## config.mk

```make
export PLATFORM = asap7
export DESIGN_NAME = signed_divider
export DESIGN_NICKNAME = d
export VERILOG_FILES = /design/src/rtl/signed_divider.sv
export SDC_FILE = /design/constraint.sdc
export NUM_CORES = 1
export LEC_CHECK = 0
export ABC_CLOCK_PERIOD_IN_PS = 420
export BUFFER_PORTS_ARGS = -buffer_cell BUFx2_ASAP7_75t_R
export CAP_MARGIN = 15
export CORE_MARGIN = 1
export CORE_UTILIZATION = 40
export CORNER = BC
export DETAILED_ROUTE_END_ITERATION = 16
export RECOVER_POWER = 25
export SLEW_MARGIN = 10
export SYNTH_ARGS = -nofsm -noshare
export SYNTH_HDL_FRONTEND = slang
export SYNTH_SLANG_ARGS = --single-unit
```

## constraint.sdc

```tcl
# times in ps, capacitances in fF
create_clock -name clock -period 420 [get_ports clock]
set_input_delay 42 -clock clock [delete_from_list [all_inputs] [get_ports clock]]
set_output_delay 42 -clock clock [all_outputs]
set_load 1 [all_outputs]
```

## src/rtl/signed_divider.sv

```systemverilog
// Signed 8-bit / 4-bit restoring divider: an 8-step unsigned magnitude divide, then sign fix-up.
// DIV_SATURATE_EN: when defined, the -128 / -1 quotient saturates to +127 instead of wrapping to -128.
module signed_divider (
  input  logic       clock,
  input  logic       reset,
  input  logic       strt,
  input  logic [7:0] N,
  input  logic [3:0] D,
  output logic [7:0] Q,
  output logic [3:0] R,
  output logic       done,
  output logic       busy,
  output logic       dz,
  output logic       ovf,
  output logic [1:0] state_dbg
);

  typedef enum logic [1:0] {
    S_IDLE = 2'd0,
    S_CALC = 2'd1,
    S_FIX  = 2'd2,
    S_DONE = 2'd3
  } state_t;

  state_t     state_q, state_d;
  logic [7:0] dvd_q, dvd_d;     // dividend magnitude, shifts out MSB first, quotient shifts in
  logic [3:0] dvs_q, dvs_d;
  logic [3:0] rem_q, rem_d;
  logic       sn_q, sn_d, sd_q, sd_d;
  logic [3:0] cnt_q, cnt_d;
  logic [7:0] quo_q, quo_d;
  logic [3:0] res_r_q, res_r_d;
  logic       dz_q, dz_d, ovf_q, ovf_d;

  logic       load;
  logic [4:0] shifted;
  logic       ge;
  logic       neg;
  logic [7:0] q_signed, q_final;
  logic [3:0] r_signed;
  logic       ovf_hit;

  assign load = strt && (state_q == S_IDLE || state_q == S_DONE);

  always_ff @(posedge clock or posedge reset) begin
    if (reset) begin
      state_q <= S_IDLE;
      dvd_q   <= '0;
      dvs_q   <= '0;
      rem_q   <= '0;
      sn_q    <= 1'b0;
      sd_q    <= 1'b0;
      cnt_q   <= '0;
      quo_q   <= '0;
      res_r_q <= '0;
      dz_q    <= 1'b0;
      ovf_q   <= 1'b0;
    end else begin
      state_q <= state_d;
      dvd_q   <= dvd_d;
      dvs_q   <= dvs_d;
      rem_q   <= rem_d;
      sn_q    <= sn_d;
      sd_q    <= sd_d;
      cnt_q   <= cnt_d;
      quo_q   <= quo_d;
      res_r_q <= res_r_d;
      dz_q    <= dz_d;
      ovf_q   <= ovf_d;
    end
  end

  always_comb begin
    state_d = state_q;
    case (state_q)
      S_IDLE, S_DONE: if (strt) state_d = (D == 4'd0) ? S_DONE : S_CALC;
      S_CALC:         if (cnt_q == 4'd1) state_d = S_FIX;
      S_FIX:          state_d = S_DONE;
      default:        state_d = S_IDLE;
    endcase
  end

  always_comb begin
    done      = (state_q == S_DONE);
    busy      = (state_q == S_CALC) || (state_q == S_FIX);
    state_dbg = state_q;
  end

  // Only -128 / -1 yields a positive quotient magnitude with bit 7 set.
  always_comb begin
    shifted  = {rem_q, dvd_q[7]};
    ge       = (shifted >= {1'b0, dvs_q});
    neg      = sn_q ^ sd_q;
    q_signed = neg ? (8'd0 - dvd_q) : dvd_q;
    r_signed = sn_q ? (4'd0 - rem_q) : rem_q;
    ovf_hit  = !neg && dvd_q[7];
`ifdef DIV_SATURATE_EN
    q_final  = ovf_hit ? 8'h7F : q_signed;
`else
    q_final  = q_signed;
`endif
  end

  always_comb begin
    dvd_d   = dvd_q;
    dvs_d   = dvs_q;
    rem_d   = rem_q;
    sn_d    = sn_q;
    sd_d    = sd_q;
    cnt_d   = cnt_q;
    quo_d   = quo_q;
    res_r_d = res_r_q;
    dz_d    = dz_q;
    ovf_d   = ovf_q;
    if (load) begin
      dz_d  = (D == 4'd0);
      ovf_d = 1'b0;
      if (D == 4'd0) begin
        quo_d   = '0;
        res_r_d = '0;
      end else begin
        dvd_d = N[7] ? (8'd0 - N) : N;
        dvs_d = D[3] ? (4'd0 - D) : D;
        sn_d  = N[7];
        sd_d  = D[3];
        rem_d = '0;
        cnt_d = 4'd8;
      end
    end else if (state_q == S_CALC) begin
      rem_d = ge ? 4'(shifted - {1'b0, dvs_q}) : shifted[3:0];
      dvd_d = {dvd_q[6:0], ge};
      cnt_d = cnt_q - 4'd1;
    end else if (state_q == S_FIX) begin
      quo_d   = q_final;
      res_r_d = r_signed;
      ovf_d   = ovf_hit;
      dz_d    = 1'b0;
    end
  end

  assign Q   = quo_q;
  assign R   = res_r_q;
  assign dz  = dz_q;
  assign ovf = ovf_q;

endmodule

```

==> parameters.txt, run 1 <==
Parameter                              Value

Synth
  Post-Synthesis Cell Area    34.85 µm²
  Yosys Warn Count    1
  Average size of a mapped cell    0.1440 µm²
  Count of cell types in the netlist    35
  FF+latch count, synth    38
  Cell count after synthesis    242
  Part of the Yosys area used for sequential elements    0.4134

GRT
  Remaining Overflow, GRT    0
  Vias in the first global route    2111
  First-pass GRT wire length    1.003 mm
  Tot GR Track Use    0.06257
  Maximum number of pins on one net before global-route repair    39

Die
  X dimension of the die    11.33 µm
  Number of primary I/O pins    33
  Core box area    85.26 µm²
  Total number of placement rows    34
  Effective utilization at floorplan    0.4087
  Die footprint    128.4 µm²
  Vert. Die Dim    11.33 µm

STA
  RSZ-0062 raised after global routing    no
  Slew at the pin closest to its max-slew limit    120.3 ps
  Relative max-transition margin    0.6242
  Max Fclk    4045 MHz
  Total negative slack for setup checks    0 ps
  Min cycle time layout    247.2 ps
  # setup viols final    0
  Endpoints failing hold    0
  Final cycle utilization of the critical path    0.5886
  Clock Skews    3.588 ps
  Count of pins over their slew limit    0
  WHS    3.114 ps

Outcome
  Run status    finished clean

Layout
  Total Nets Final    320
  Fillers    442
  Layout Cells excl Fill    372
  Most frequent standard cell in the layout excluding fill and tap cells    BUFx2
  Layout-stage area growth over the synthesis result    15.23%
  Number of diodes    0
  Fraction of layout cells with a size suffix above 1    0.3191
  Top library cells by usage in the layout, fill and taps aside    BUFx2, DFFASRHQNx1, TIEHIx1

Worst setup path
  Critical path buffers and inverters    0
  Cell with the largest stage delay on the worst path    DFFASRHQNx1
  Setup crit start kind    register
  Critical path arrival    272 ps
  Worst setup path startpoint    state_dbg[0]
  Source of the worst register-to-register timing path    state_dbg[0]
  Category of the most critical setup path    register to register
  Type of element capturing the critical path    register
  Cell chain of the critical path    XNOR2x1 > AND2x4 > AO21x1 > AND4x1 > XOR2x2 > NAND2x1
  Delay of the slowest cell on the worst path    75 ps
  CP top delay family    flip-flops
  Crit Path Max Fanout    11
  Required time of the critical path    445 ps

Clocking
  Setup bufs post-CTS    0
  Number of buffers between clock root and the deepest sink    2
  CTS-repair resized insts    0
  Quantity of hold-fixing buffers added after cts    0
  Count of clock tree sinks    38
  Clock Tree Root    BUFx2
  H-Tree Level Count    2
  Clock transition at path regs    26 ps
  TritonCTS clock tree    done
  Worst-Skew Late Latency    39 ps
  Number of buffers created by CTS    5

Placed design
  Post-detailed-placement half-perimeter wirelength    478.9 µm
  Placed insts    363
  GPL Wtd Cong    0.5286
  Port bufs    32

Hold path
  Type of the worst min-delay path    primary input to asynchronous set/reset pin

Detailed routing
  Remaining DRCs    0
  Number of optimization iterations in the first detailed-route pass    3
  Remaining antenna violation count    0
  Number of DRC markers in iteration 0    40
  Post-detailed-routing wire length    610 µm
  Average wire per standard cell    1.640 µm
  Average vias per placed instance    6.196
  Via count of the routed design    2305

Power and ir drop
  Leakage power    19.10 nW
  Power per standard cell area    25120 mW/mm²
  Largest voltage drop on the vdd net    5.549 mV

Run
  Number of maximum-capacitance constraint violations    0
[per-stage QoR]
| stage | instance area (µm²) | utilization | setup slack (ps) | power [mW] |
|---|---|---|---|---|
| 2_1_floorplan | 36.46 | - | 224.1 | 0.8829 |
| 3_3_place_gp | 39.18 | 0.4595 | 180.4 | 0.9201 |
| 3_5_place_dp | 39.18 | 0.4595 | 176.6 | 0.9246 |
| 4_1_cts | 40.01 | 0.4692 | 173.1 | 1.014 |
| 5_1_grt | 40.15 | 0.4709 | 165.7 | 1.051 |
| 6_report | 40.15 | 0.4709 | 172.8 | 1.009 |
[worst paths after layout]
path	endpoint	slack [ps]	cells past startpoint
setup / recovery	cnt_q[3]	173	6
hold / removal	Q[1]	3	2
setup reg to reg	cnt_q[3]	173	6
hold reg to reg	Q[0]	39	1
max in group asynchronous	cnt_q[1]	318	4
min in group clock	dvs_q[0]	21	2
[sequential cells by signal (all words and copies together) (netlist names)]
signal / count
sn_q: 1
Q: 8
state_dbg: 2
dvs_q: 4
cnt_q: 4
ovf: 1
sd_q: 1
dvd_q: 8
R: 4
rem_q: 4
dz: 1
[synth_stat cells]
| cell type | instances | area [µm²] |
|---|---|---|
| TIEHIx1 | 1 | 0.04374 |
| NOR2x1 | 8 | 0.6998 |
| BUFx3 | 2 | 0.1750 |
| BUFx2 | 8 | 0.5832 |
| OA211x2 | 8 | 0.9331 |
| INVx3 | 1 | 0.07290 |
| FAx1 | 1 | 0.2041 |
| NAND2x1 | 16 | 1.400 |
| AO33x2 | 1 | 0.1458 |
| XNOR2x2 | 17 | 2.726 |
| AND2x2 | 5 | 0.4374 |
| AND4x1 | 1 | 0.1021 |
| OR3x1 | 8 | 0.6998 |
| AND2x4 | 1 | 0.1458 |
| AO21x1 | 18 | 1.575 |
| AO22x1 | 2 | 0.2624 |
| AO32x1 | 4 | 0.4666 |
| OA21x2 | 11 | 1.123 |
| BUFx4f | 1 | 0.1166 |
| AOI21x1 | 5 | 0.5832 |
| AO222x2 | 1 | 0.1750 |
| INVx2 | 2 | 0.1166 |
| OAI22x1 | 13 | 1.895 |
| AND3x1 | 9 | 0.7873 |
| OR2x2 | 3 | 0.2624 |
| OAI21x1 | 8 | 0.9331 |
| DFFASRHQNx1 | 38 | 14.41 |
| AND5x1 | 1 | 0.1166 |
| BUFx6f | 5 | 0.7290 |
| OR4x1 | 3 | 0.3062 |
| INVx1 | 32 | 1.400 |
| MAJx2 | 2 | 0.2624 |
| AOI22x1 | 1 | 0.1458 |
| XNOR2x1 | 1 | 0.1750 |
| XOR2x2 | 4 | 0.6415 |
[cell families (layout without fill, tap and decap cells)]
kind of cell	after synthesis	in the layout	synth area share
other	1	38	0.001255
adder cells (fa/ha/maj)	3	3	0.01339
XOR/XNOR	22	22	0.1017
flip-flops	38	38	0.4134
AND/OR/NAND/NOR	55	55	0.1423
AO/OA/AOI/OAI	72	72	0.2364
buffers and inverters	51	76	0.09163
[final cells by class]
cell class              count  area, µm²  share of cell area
flip-flops and latches     38      14.41              0.3588
repair buffers             34      2.479             0.06173
inverters                  35      1.589             0.03958
clock buffers               7     0.8311             0.02070
tie cells                  38      1.662             0.04139
well taps                  68      1.983             0.04938
multi-input cells         152      17.20              0.4285
[per-layer routing]
layer,share of wire,GRT usage,routed length (µm),vias up
M7,0,0,0,-
M6,0,0,0,0
M5,0.030,0.01999,18,0
M4,0.098,0.02120,60,20
M3,0.47,0.1179,289,109
M2,0.40,0.1486,241,1281
M1,-,-,-,895
[power breakdown]
part	internal, mW	switching (mW)	total [mW]	leakage [nW]
Sequential	0.227	0.0913	0.318	4.34
Combinational	0.326	0.273	0.598	14.1
Clock	0.0482	0.0440	0.0921	0.674
Total	0.601	0.408	1.01	19.1
(Power assumes the default switching activity.)
==> run 2: changes to the inputs <==
--- a/config.mk
+++ b/config.mk
@@ -5,7 +5,7 @@
 export SDC_FILE = /design/constraint.sdc
 export NUM_CORES = 1
 export LEC_CHECK = 0
-export ABC_CLOCK_PERIOD_IN_PS = 420
+export ABC_CLOCK_PERIOD_IN_PS = 240
 export BUFFER_PORTS_ARGS = -buffer_cell BUFx2_ASAP7_75t_R
 export CAP_MARGIN = 15
 export CORE_MARGIN = 1
==> constraint.sdc (replaced) <==
# times in ps, capacitances in fF
create_clock -name clock -period 240 [get_ports clock]
set_input_delay 24 -clock clock [delete_from_list [all_inputs] [get_ports clock]]
set_output_delay 24 -clock clock [all_outputs]
set_load 1 [all_outputs]
==> run 2 against run 1 <==
Combinational power up 89%. Wire length rose by 2.6%. Global-route usage up 0.16 points. Design area grew 2.1%. Sequential share of layout area fell by 0.75 points. Critical endpoint is now rem_q[0]. Largest power group unchanged.
==> parameters.txt, run 2 (synthesis results as in run 1) <==
Parameter                              Value

Layout
  Layout-stage area growth over the synthesis result    17.70%
  Fraction of layout cells with a size suffix above 1    0.3408 (+0.02169)
  Top library cells by usage in the layout, fill and taps aside    BUFx2, DFFASRHQNx1, TIEHIx1
  Fillers    478 (+8.1%)
  Total Nets Final    329 (+2.8%)
  Util after Layout    0.4810 (+0.01009)
  Most frequent standard cell in the layout excluding fill and tap cells    BUFx2
  Number of diodes    0 (unchanged)

Placed design
  GPL Wtd Cong    0.5280 (-0.11%)
  Post-detailed-placement half-perimeter wirelength    502.5 µm (+4.9%)
  Port bufs    32 (unchanged)

Worst setup path
  Setup crit start kind    register
  Category of the most critical setup path    register to register
  Type of element capturing the critical path    register
  Crit Path Max Fanout    7 (-4)
  Critical path arrival    249 ps (-23 ps)
  Required time of the critical path    277 ps (-168 ps)

Power and ir drop
  Largest voltage drop on the vdd net    7.997 mV (+44%)
  Overall power of the completed layout    1.818 mW (+80%)
  Leakage power    19.88 nW (+4.1%)
  Power per standard cell area    44320 mW/mm² (+76%)

Clocking
  Quantity of hold-fixing buffers added after cts    1 (+1)
  Count of clock tree sinks    38 (unchanged)
  Clock transition at path regs    27 ps (about the same)
  Setup bufs post-CTS    0 (unchanged)
  Worst-Skew Late Latency    40 ps (about the same)
  CTS-repair resized insts    0 (unchanged)
  Number of buffers between clock root and the deepest sink    2 (unchanged)
  TritonCTS clock tree    done
  Clock Tree Root    BUFx2
  Number of buffers created by CTS    5 (unchanged)
  H-Tree Level Count    2 (unchanged)

STA
  # setup viols final    0 (unchanged)
  Max Fclk    4714 MHz (+17%)
  Count of pins over their slew limit    0 (unchanged)
  Final cycle utilization of the critical path    0.8839 (+0.2953)
  Clock Skews    3.723 ps (+0.1348 ps)
  Total negative slack for setup checks    0 ps (unchanged)
  Endpoints failing hold    0 (unchanged)
  RSZ-0062 raised after global routing    no
  WHS    2.853 ps (-0.2605 ps)
  Relative max-transition margin    0.5779 (-0.04627)
  Slew at the pin closest to its max-slew limit    135.1 ps (+14.81 ps)
  Min cycle time layout    212.1 ps (-35.08 ps)

Die
  Total number of placement rows    34 (unchanged)
  Number of primary I/O pins    33 (unchanged)
  Die footprint    128.4 µm² (unchanged)
  Vert. Die Dim    11.33 µm (unchanged)
  Core box area    85.26 µm² (unchanged)
  Effective utilization at floorplan    0.4087 (unchanged)
  X dimension of the die    11.33 µm (unchanged)

Run
  Number of maximum-capacitance constraint violations    0 (unchanged)

Detailed routing
  Remaining DRCs    0 (unchanged)
  Average vias per placed instance    6.010 (-3.0%)
  Number of optimization iterations in the first detailed-route pass    4 (+1)
  Number of DRC markers in iteration 0    59 (+48%)
  Average wire per standard cell    1.639 µm (about the same)
  Remaining antenna violation count    0 (unchanged)
  Via count of the routed design    2296 (-0.39%)
  Post-detailed-routing wire length    626 µm (+2.6%)

GRT
  Maximum number of pins on one net before global-route repair    39 (unchanged)
  First-pass GRT wire length    1.032 mm (+2.9%)
  Tot GR Track Use    0.06416 (+0.001593)
  Vias in the first global route    2141 (+1.4%)
  Remaining Overflow, GRT    0 (unchanged)

Hold path
  Type of the worst min-delay path    primary input to register

Outcome
  Run status    finished clean
-- run 2: cell count changes in the layout (fill, tap and decap cells not counted) --
cell	delta
BUFx3	+9
INVx3	+1
-- run 2: critical path, stage by stage, from the launching register on --
cell and delay (ps):
DFFASRHQNx1 59, OA211x2 37, AO33x2 29, OR3x1 37
OR3x1 24, AO32x1 22
-- run 2: final cells by class --
cell class | count | area [µm²] | share of cell area
sequential | 38 | 14.41 | 0.3512
inverter | 35 | 1.589 | 0.03875
multi-input combinational | 152 | 17.20 | 0.4195
timing repair buffer | 43 | 3.266 | 0.07963
tap | 68 | 1.983 | 0.04835
clock inverter | 1 | 0.07290 | 0.001777
tie | 38 | 1.662 | 0.04053
clock buffer | 7 | 0.8311 | 0.02026
-- run 2: per-stage QoR --
step           instance area [µm²]  cells  worst slack [ps]
2_1_floorplan                36.46    279             44.08
3_3_place_gp                 40.05    373             33.33
3_5_place_dp                 40.05    373             32.04
4_1_cts                      41.03    382             28.71
5_1_grt                      41.01    382             23.94
6_report                     41.01    382             27.87
-- run 2: path summary, 6_finish.rpt --
path                                from       end  slack (ps)  cells past startpoint
worst max register to register  rem_q[2]  rem_q[0]          28                      5
worst max-delay path            rem_q[2]  rem_q[0]          28                      5
worst min register to register      Q[4]      Q[4]          39                      1
max in group asynchronous          reset  rem_q[1]         189                      3
worst min-delay path                D[3]      sd_q           3                      3
min in group asynchronous          reset      Q[1]          13                      3
-- run 2: power breakdown --
part / switching (mW) / leakage [nW] / internal (mW)
clock network: 0.0837 / 0.723 / 0.0869
logic: 0.523 / 14.8 / 0.603
registers: 0.124 / 4.34 / 0.398
total: 0.731 / 19.9 / 1.09
-- run 2: per-layer routing --
| layer | vias up | GRT usage | wire length (µm) |
|---|---|---|---|
| M7 | - | 0 | 0 |
| M6 | 0 | 0 | 0 |
| M5 | 0 | 0.01932 | 17 |
| M4 | 18 | 0.02538 | 60 |
| M3 | 101 | 0.1186 | 294 |
| M2 | 1264 | 0.1528 | 253 |
| M1 | 913 | - | - |
==> run 3: changes to the inputs <==
--- a/config.mk
+++ b/config.mk
@@ -6,14 +6,13 @@
 export NUM_CORES = 1
 export LEC_CHECK = 0
 export ABC_CLOCK_PERIOD_IN_PS = 240
-export BUFFER_PORTS_ARGS = -buffer_cell BUFx2_ASAP7_75t_R
 export CAP_MARGIN = 15
 export CORE_MARGIN = 1
 export CORE_UTILIZATION = 40
 export CORNER = BC
 export DETAILED_ROUTE_END_ITERATION = 16
+export DONT_BUFFER_PORTS = 1
 export RECOVER_POWER = 25
-export SLEW_MARGIN = 10
 export SYNTH_ARGS = -nofsm -noshare
 export SYNTH_HDL_FRONTEND = slang
 export SYNTH_SLANG_ARGS = --single-unit
==> run 3 against run 2 <==
Wire length grew 1.9%. Total power fell by 3.0%. Register-to-register slack got worse by 2 ps. Largest cell class unchanged. Largest power group unchanged. Highest routed layer unchanged.
==> parameters.txt, run 3 (synthesis results as in run 1) <==
Parameter                              Value

Worst setup path
  CP top delay family    compound AO/OA/AOI/OAI gates
  Worst-case register-to-register setup slack    26 ps (-2 ps)
  Setup crit start kind    register
  End of the worst register-to-register path    dvd_q[7]
  Worst setup path startpoint    state_dbg[0]
  Required time of the critical path    265 ps (-12 ps)
  Type of element capturing the critical path    register
  Cell with the largest stage delay on the worst path    DFFASRHQNx1
  Depth of the worst register-to-register path    6 (+1)
  Source of the worst register-to-register timing path    state_dbg[0]
  Critical path buffers and inverters    1 (+1)
  Category of the most critical setup path    register to register
  Critical path arrival    239 ps (-10 ps)
  Crit Path Max Fanout    9 (+2)
  Delay of the slowest cell on the worst path    58 ps (about the same)
  Cell chain of the critical path    XNOR2x1 > AND2x4 > AO21x1 > BUFx3 > OA211x2 > AOI21x1

Layout
  Post-layout instance area    39.58 µm² (-3.5%)
  Layout-stage area growth over the synthesis result    13.60%
  Fillers    442 (-7.5%)
  Combined area of the multi-input logic cells    17.20 µm² (unchanged)
  Total Nets Final    310 (-5.8%)
  Area used by sequential logic in the layout    14.41 µm² (unchanged)
  Fraction of layout cells with a size suffix above 1    0.2983 (-0.04246)
  Number of diodes    0 (unchanged)
  Top library cells by usage in the layout, fill and taps aside    DFFASRHQNx1, TIEHIx1, INVx1

Placed design
  Port bufs    0 (-100%)
  GPL Wtd Cong    0.5466 (+3.5%)
  Placed cell area    37.81 µm² (-5.6%)
  Post-detailed-placement half-perimeter wirelength    489.9 µm (-2.5%)
  Post-Place Setup Slack    32.25 ps (+0.2130 ps)

Die
  Vert. Die Dim    11.33 µm (unchanged)
  Core box area    85.26 µm² (unchanged)
  Die footprint    128.4 µm² (unchanged)
  Total number of placement rows    34 (unchanged)
  Number of primary I/O pins    33 (unchanged)
  Effective utilization at floorplan    0.4087 (unchanged)
  X dimension of the die    11.33 µm (unchanged)

STA
  Min cycle time layout    214.0 ps (+1.882 ps)
  Endpoints failing hold    0 (unchanged)
  # setup viols final    0 (unchanged)
  Slew at the pin closest to its max-slew limit    130.3 ps (-4.784 ps)
  RSZ-0062 raised after global routing    no
  Max Fclk    4673 MHz (-0.88%)
  Clock Skews    3.970 ps (+0.2475 ps)
  Min setup slack post-route    25.99 ps (-1.882 ps)
  Final cycle utilization of the critical path    0.8917 (+0.007840)
  Total negative slack for setup checks    0 ps (unchanged)
  Relative max-transition margin    0.5929 (+0.01495)
  Count of pins over their slew limit    0 (unchanged)

Detailed routing
  Remaining antenna violation count    0 (unchanged)
  Average vias per placed instance    6.333 (+5.4%)
  Number of optimization iterations in the first detailed-route pass    4 (unchanged)
  Average wire per standard cell    1.758 µm (+7.3%)
  Number of DRC markers in iteration 0    32 (-46%)
  Post-detailed-routing wire length    638 µm (+1.9%)
  Remaining DRCs    0 (unchanged)
  Via count of the routed design    2299 (+0.13%)

Clocking
  Clock transition at path regs    26 ps (about the same)
  Number of buffers created by CTS    5 (unchanged)
  H-Tree Level Count    2 (unchanged)
  Clock Tree Root    BUFx2
  Worst-Skew Late Latency    39 ps (about the same)
  CTS-repair resized insts    0 (unchanged)
  Setup bufs post-CTS    0 (unchanged)
  Count of clock tree sinks    38 (unchanged)
  Number of buffers between clock root and the deepest sink    2 (unchanged)
  TritonCTS clock tree    done

Hold path
  HP Start    N[6]
  Terminating pin of the worst hold path    dvd_q[7]
  Type of the worst min-delay path    primary input to register
  Hold Crit Depth    3 (unchanged)

Run
  Number of maximum-capacitance constraint violations    0 (unchanged)

Power and ir drop
  Power per standard cell area    44550 mW/mm² (+0.52%)
  Leakage power    18.92 nW (-4.8%)
  Largest voltage drop on the vdd net    8.402 mV (+5.1%)
  Overall power of the completed layout    1.764 mW (-3.0%)

GRT
  Vias in the first global route    2111 (-1.4%)
  Maximum number of pins on one net before global-route repair    39 (unchanged)
  First-pass GRT wire length    1.043 mm (+1.1%)
  Tot GR Track Use    0.06562 (+0.001458)
  Remaining Overflow, GRT    0 (unchanged)

Outcome
  Run status    finished clean
-- run 3: changes by cell type in the layout (fill, tap and decap cells not counted) --
| cell | previous run | this run |
|---|---|---|
| BUFx2 | 39 | 20 |
| BUFx12 | 2 | 1 |
| BUFx3 | 9 | 10 |
| BUFx8 | 0 | 1 |
| INVx3 | 2 | 1 |
-- run 3: cell type report --
cell class | count | share of cell area
flip-flops and latches | 38 | 0.3639
clock buffers | 8 | 0.02136
repair buffers | 24 | 0.04788
multi-input cells | 152 | 0.4346
well taps | 68 | 0.05009
inverters | 35 | 0.04015
tie cells | 38 | 0.04199
-- run 3: through the flow --
stage               hold WS (ps)  instances    util
finish                     2.692        363  0.4643
CTS                       0.3133        359  0.4610
floorplan                  28.88        279       -
global route              0.5312        363  0.4643
detailed placement         29.35        342  0.4434
global placement           29.19        342  0.4434
-- run 3: worst max path at each step --
stage / cells past startpoint / endpoint / slack [ps]
3_3_place_gp: 5 / rem_q[2] / 32
6_report: 6 / dvd_q[7] / 26
5_1_grt: 6 / dvd_q[7] / 21
3_5_place_dp: 6 / rem_q[1] / 32
2_1_floorplan: 6 / rem_q[0] / 44
4_1_cts: 6 / rem_q[1] / 29
-- run 3: timing repair --
action,4_1_cts,5_1_grt
hold buffers,9,4
endpoints found under the setup margin,0,0
endpoints found under the hold margin,27,4
-- run 3: tightest hold or removal path: stages --
cell and delay [ps]:
OR4x1 8, OA211x2 17, AOI21x1 6
-- run 3: report_power, final --
part	leakage [nW]	total (mW)	internal (mW)	switching (mW)
Sequential	4.34	0.523	0.398	0.126
Clock	0.641	0.159	0.0802	0.0787
Combinational	13.9	1.08	0.570	0.511
-- run 3: per-layer routing --
| layer | GRT usage | vias to the layer above | wire, µm |
|---|---|---|---|
| M2 | 0.1524 | 1280 | 253 |
| M4 | 0.02441 | 20 | 67 |
| M7 | 0 | - | 0 |
| M3 | 0.1230 | 124 | 291 |
| M6 | 0 | 0 | 0 |
| M1 | - | 875 | - |
| M5 | 0.02332 | 0 | 25 |
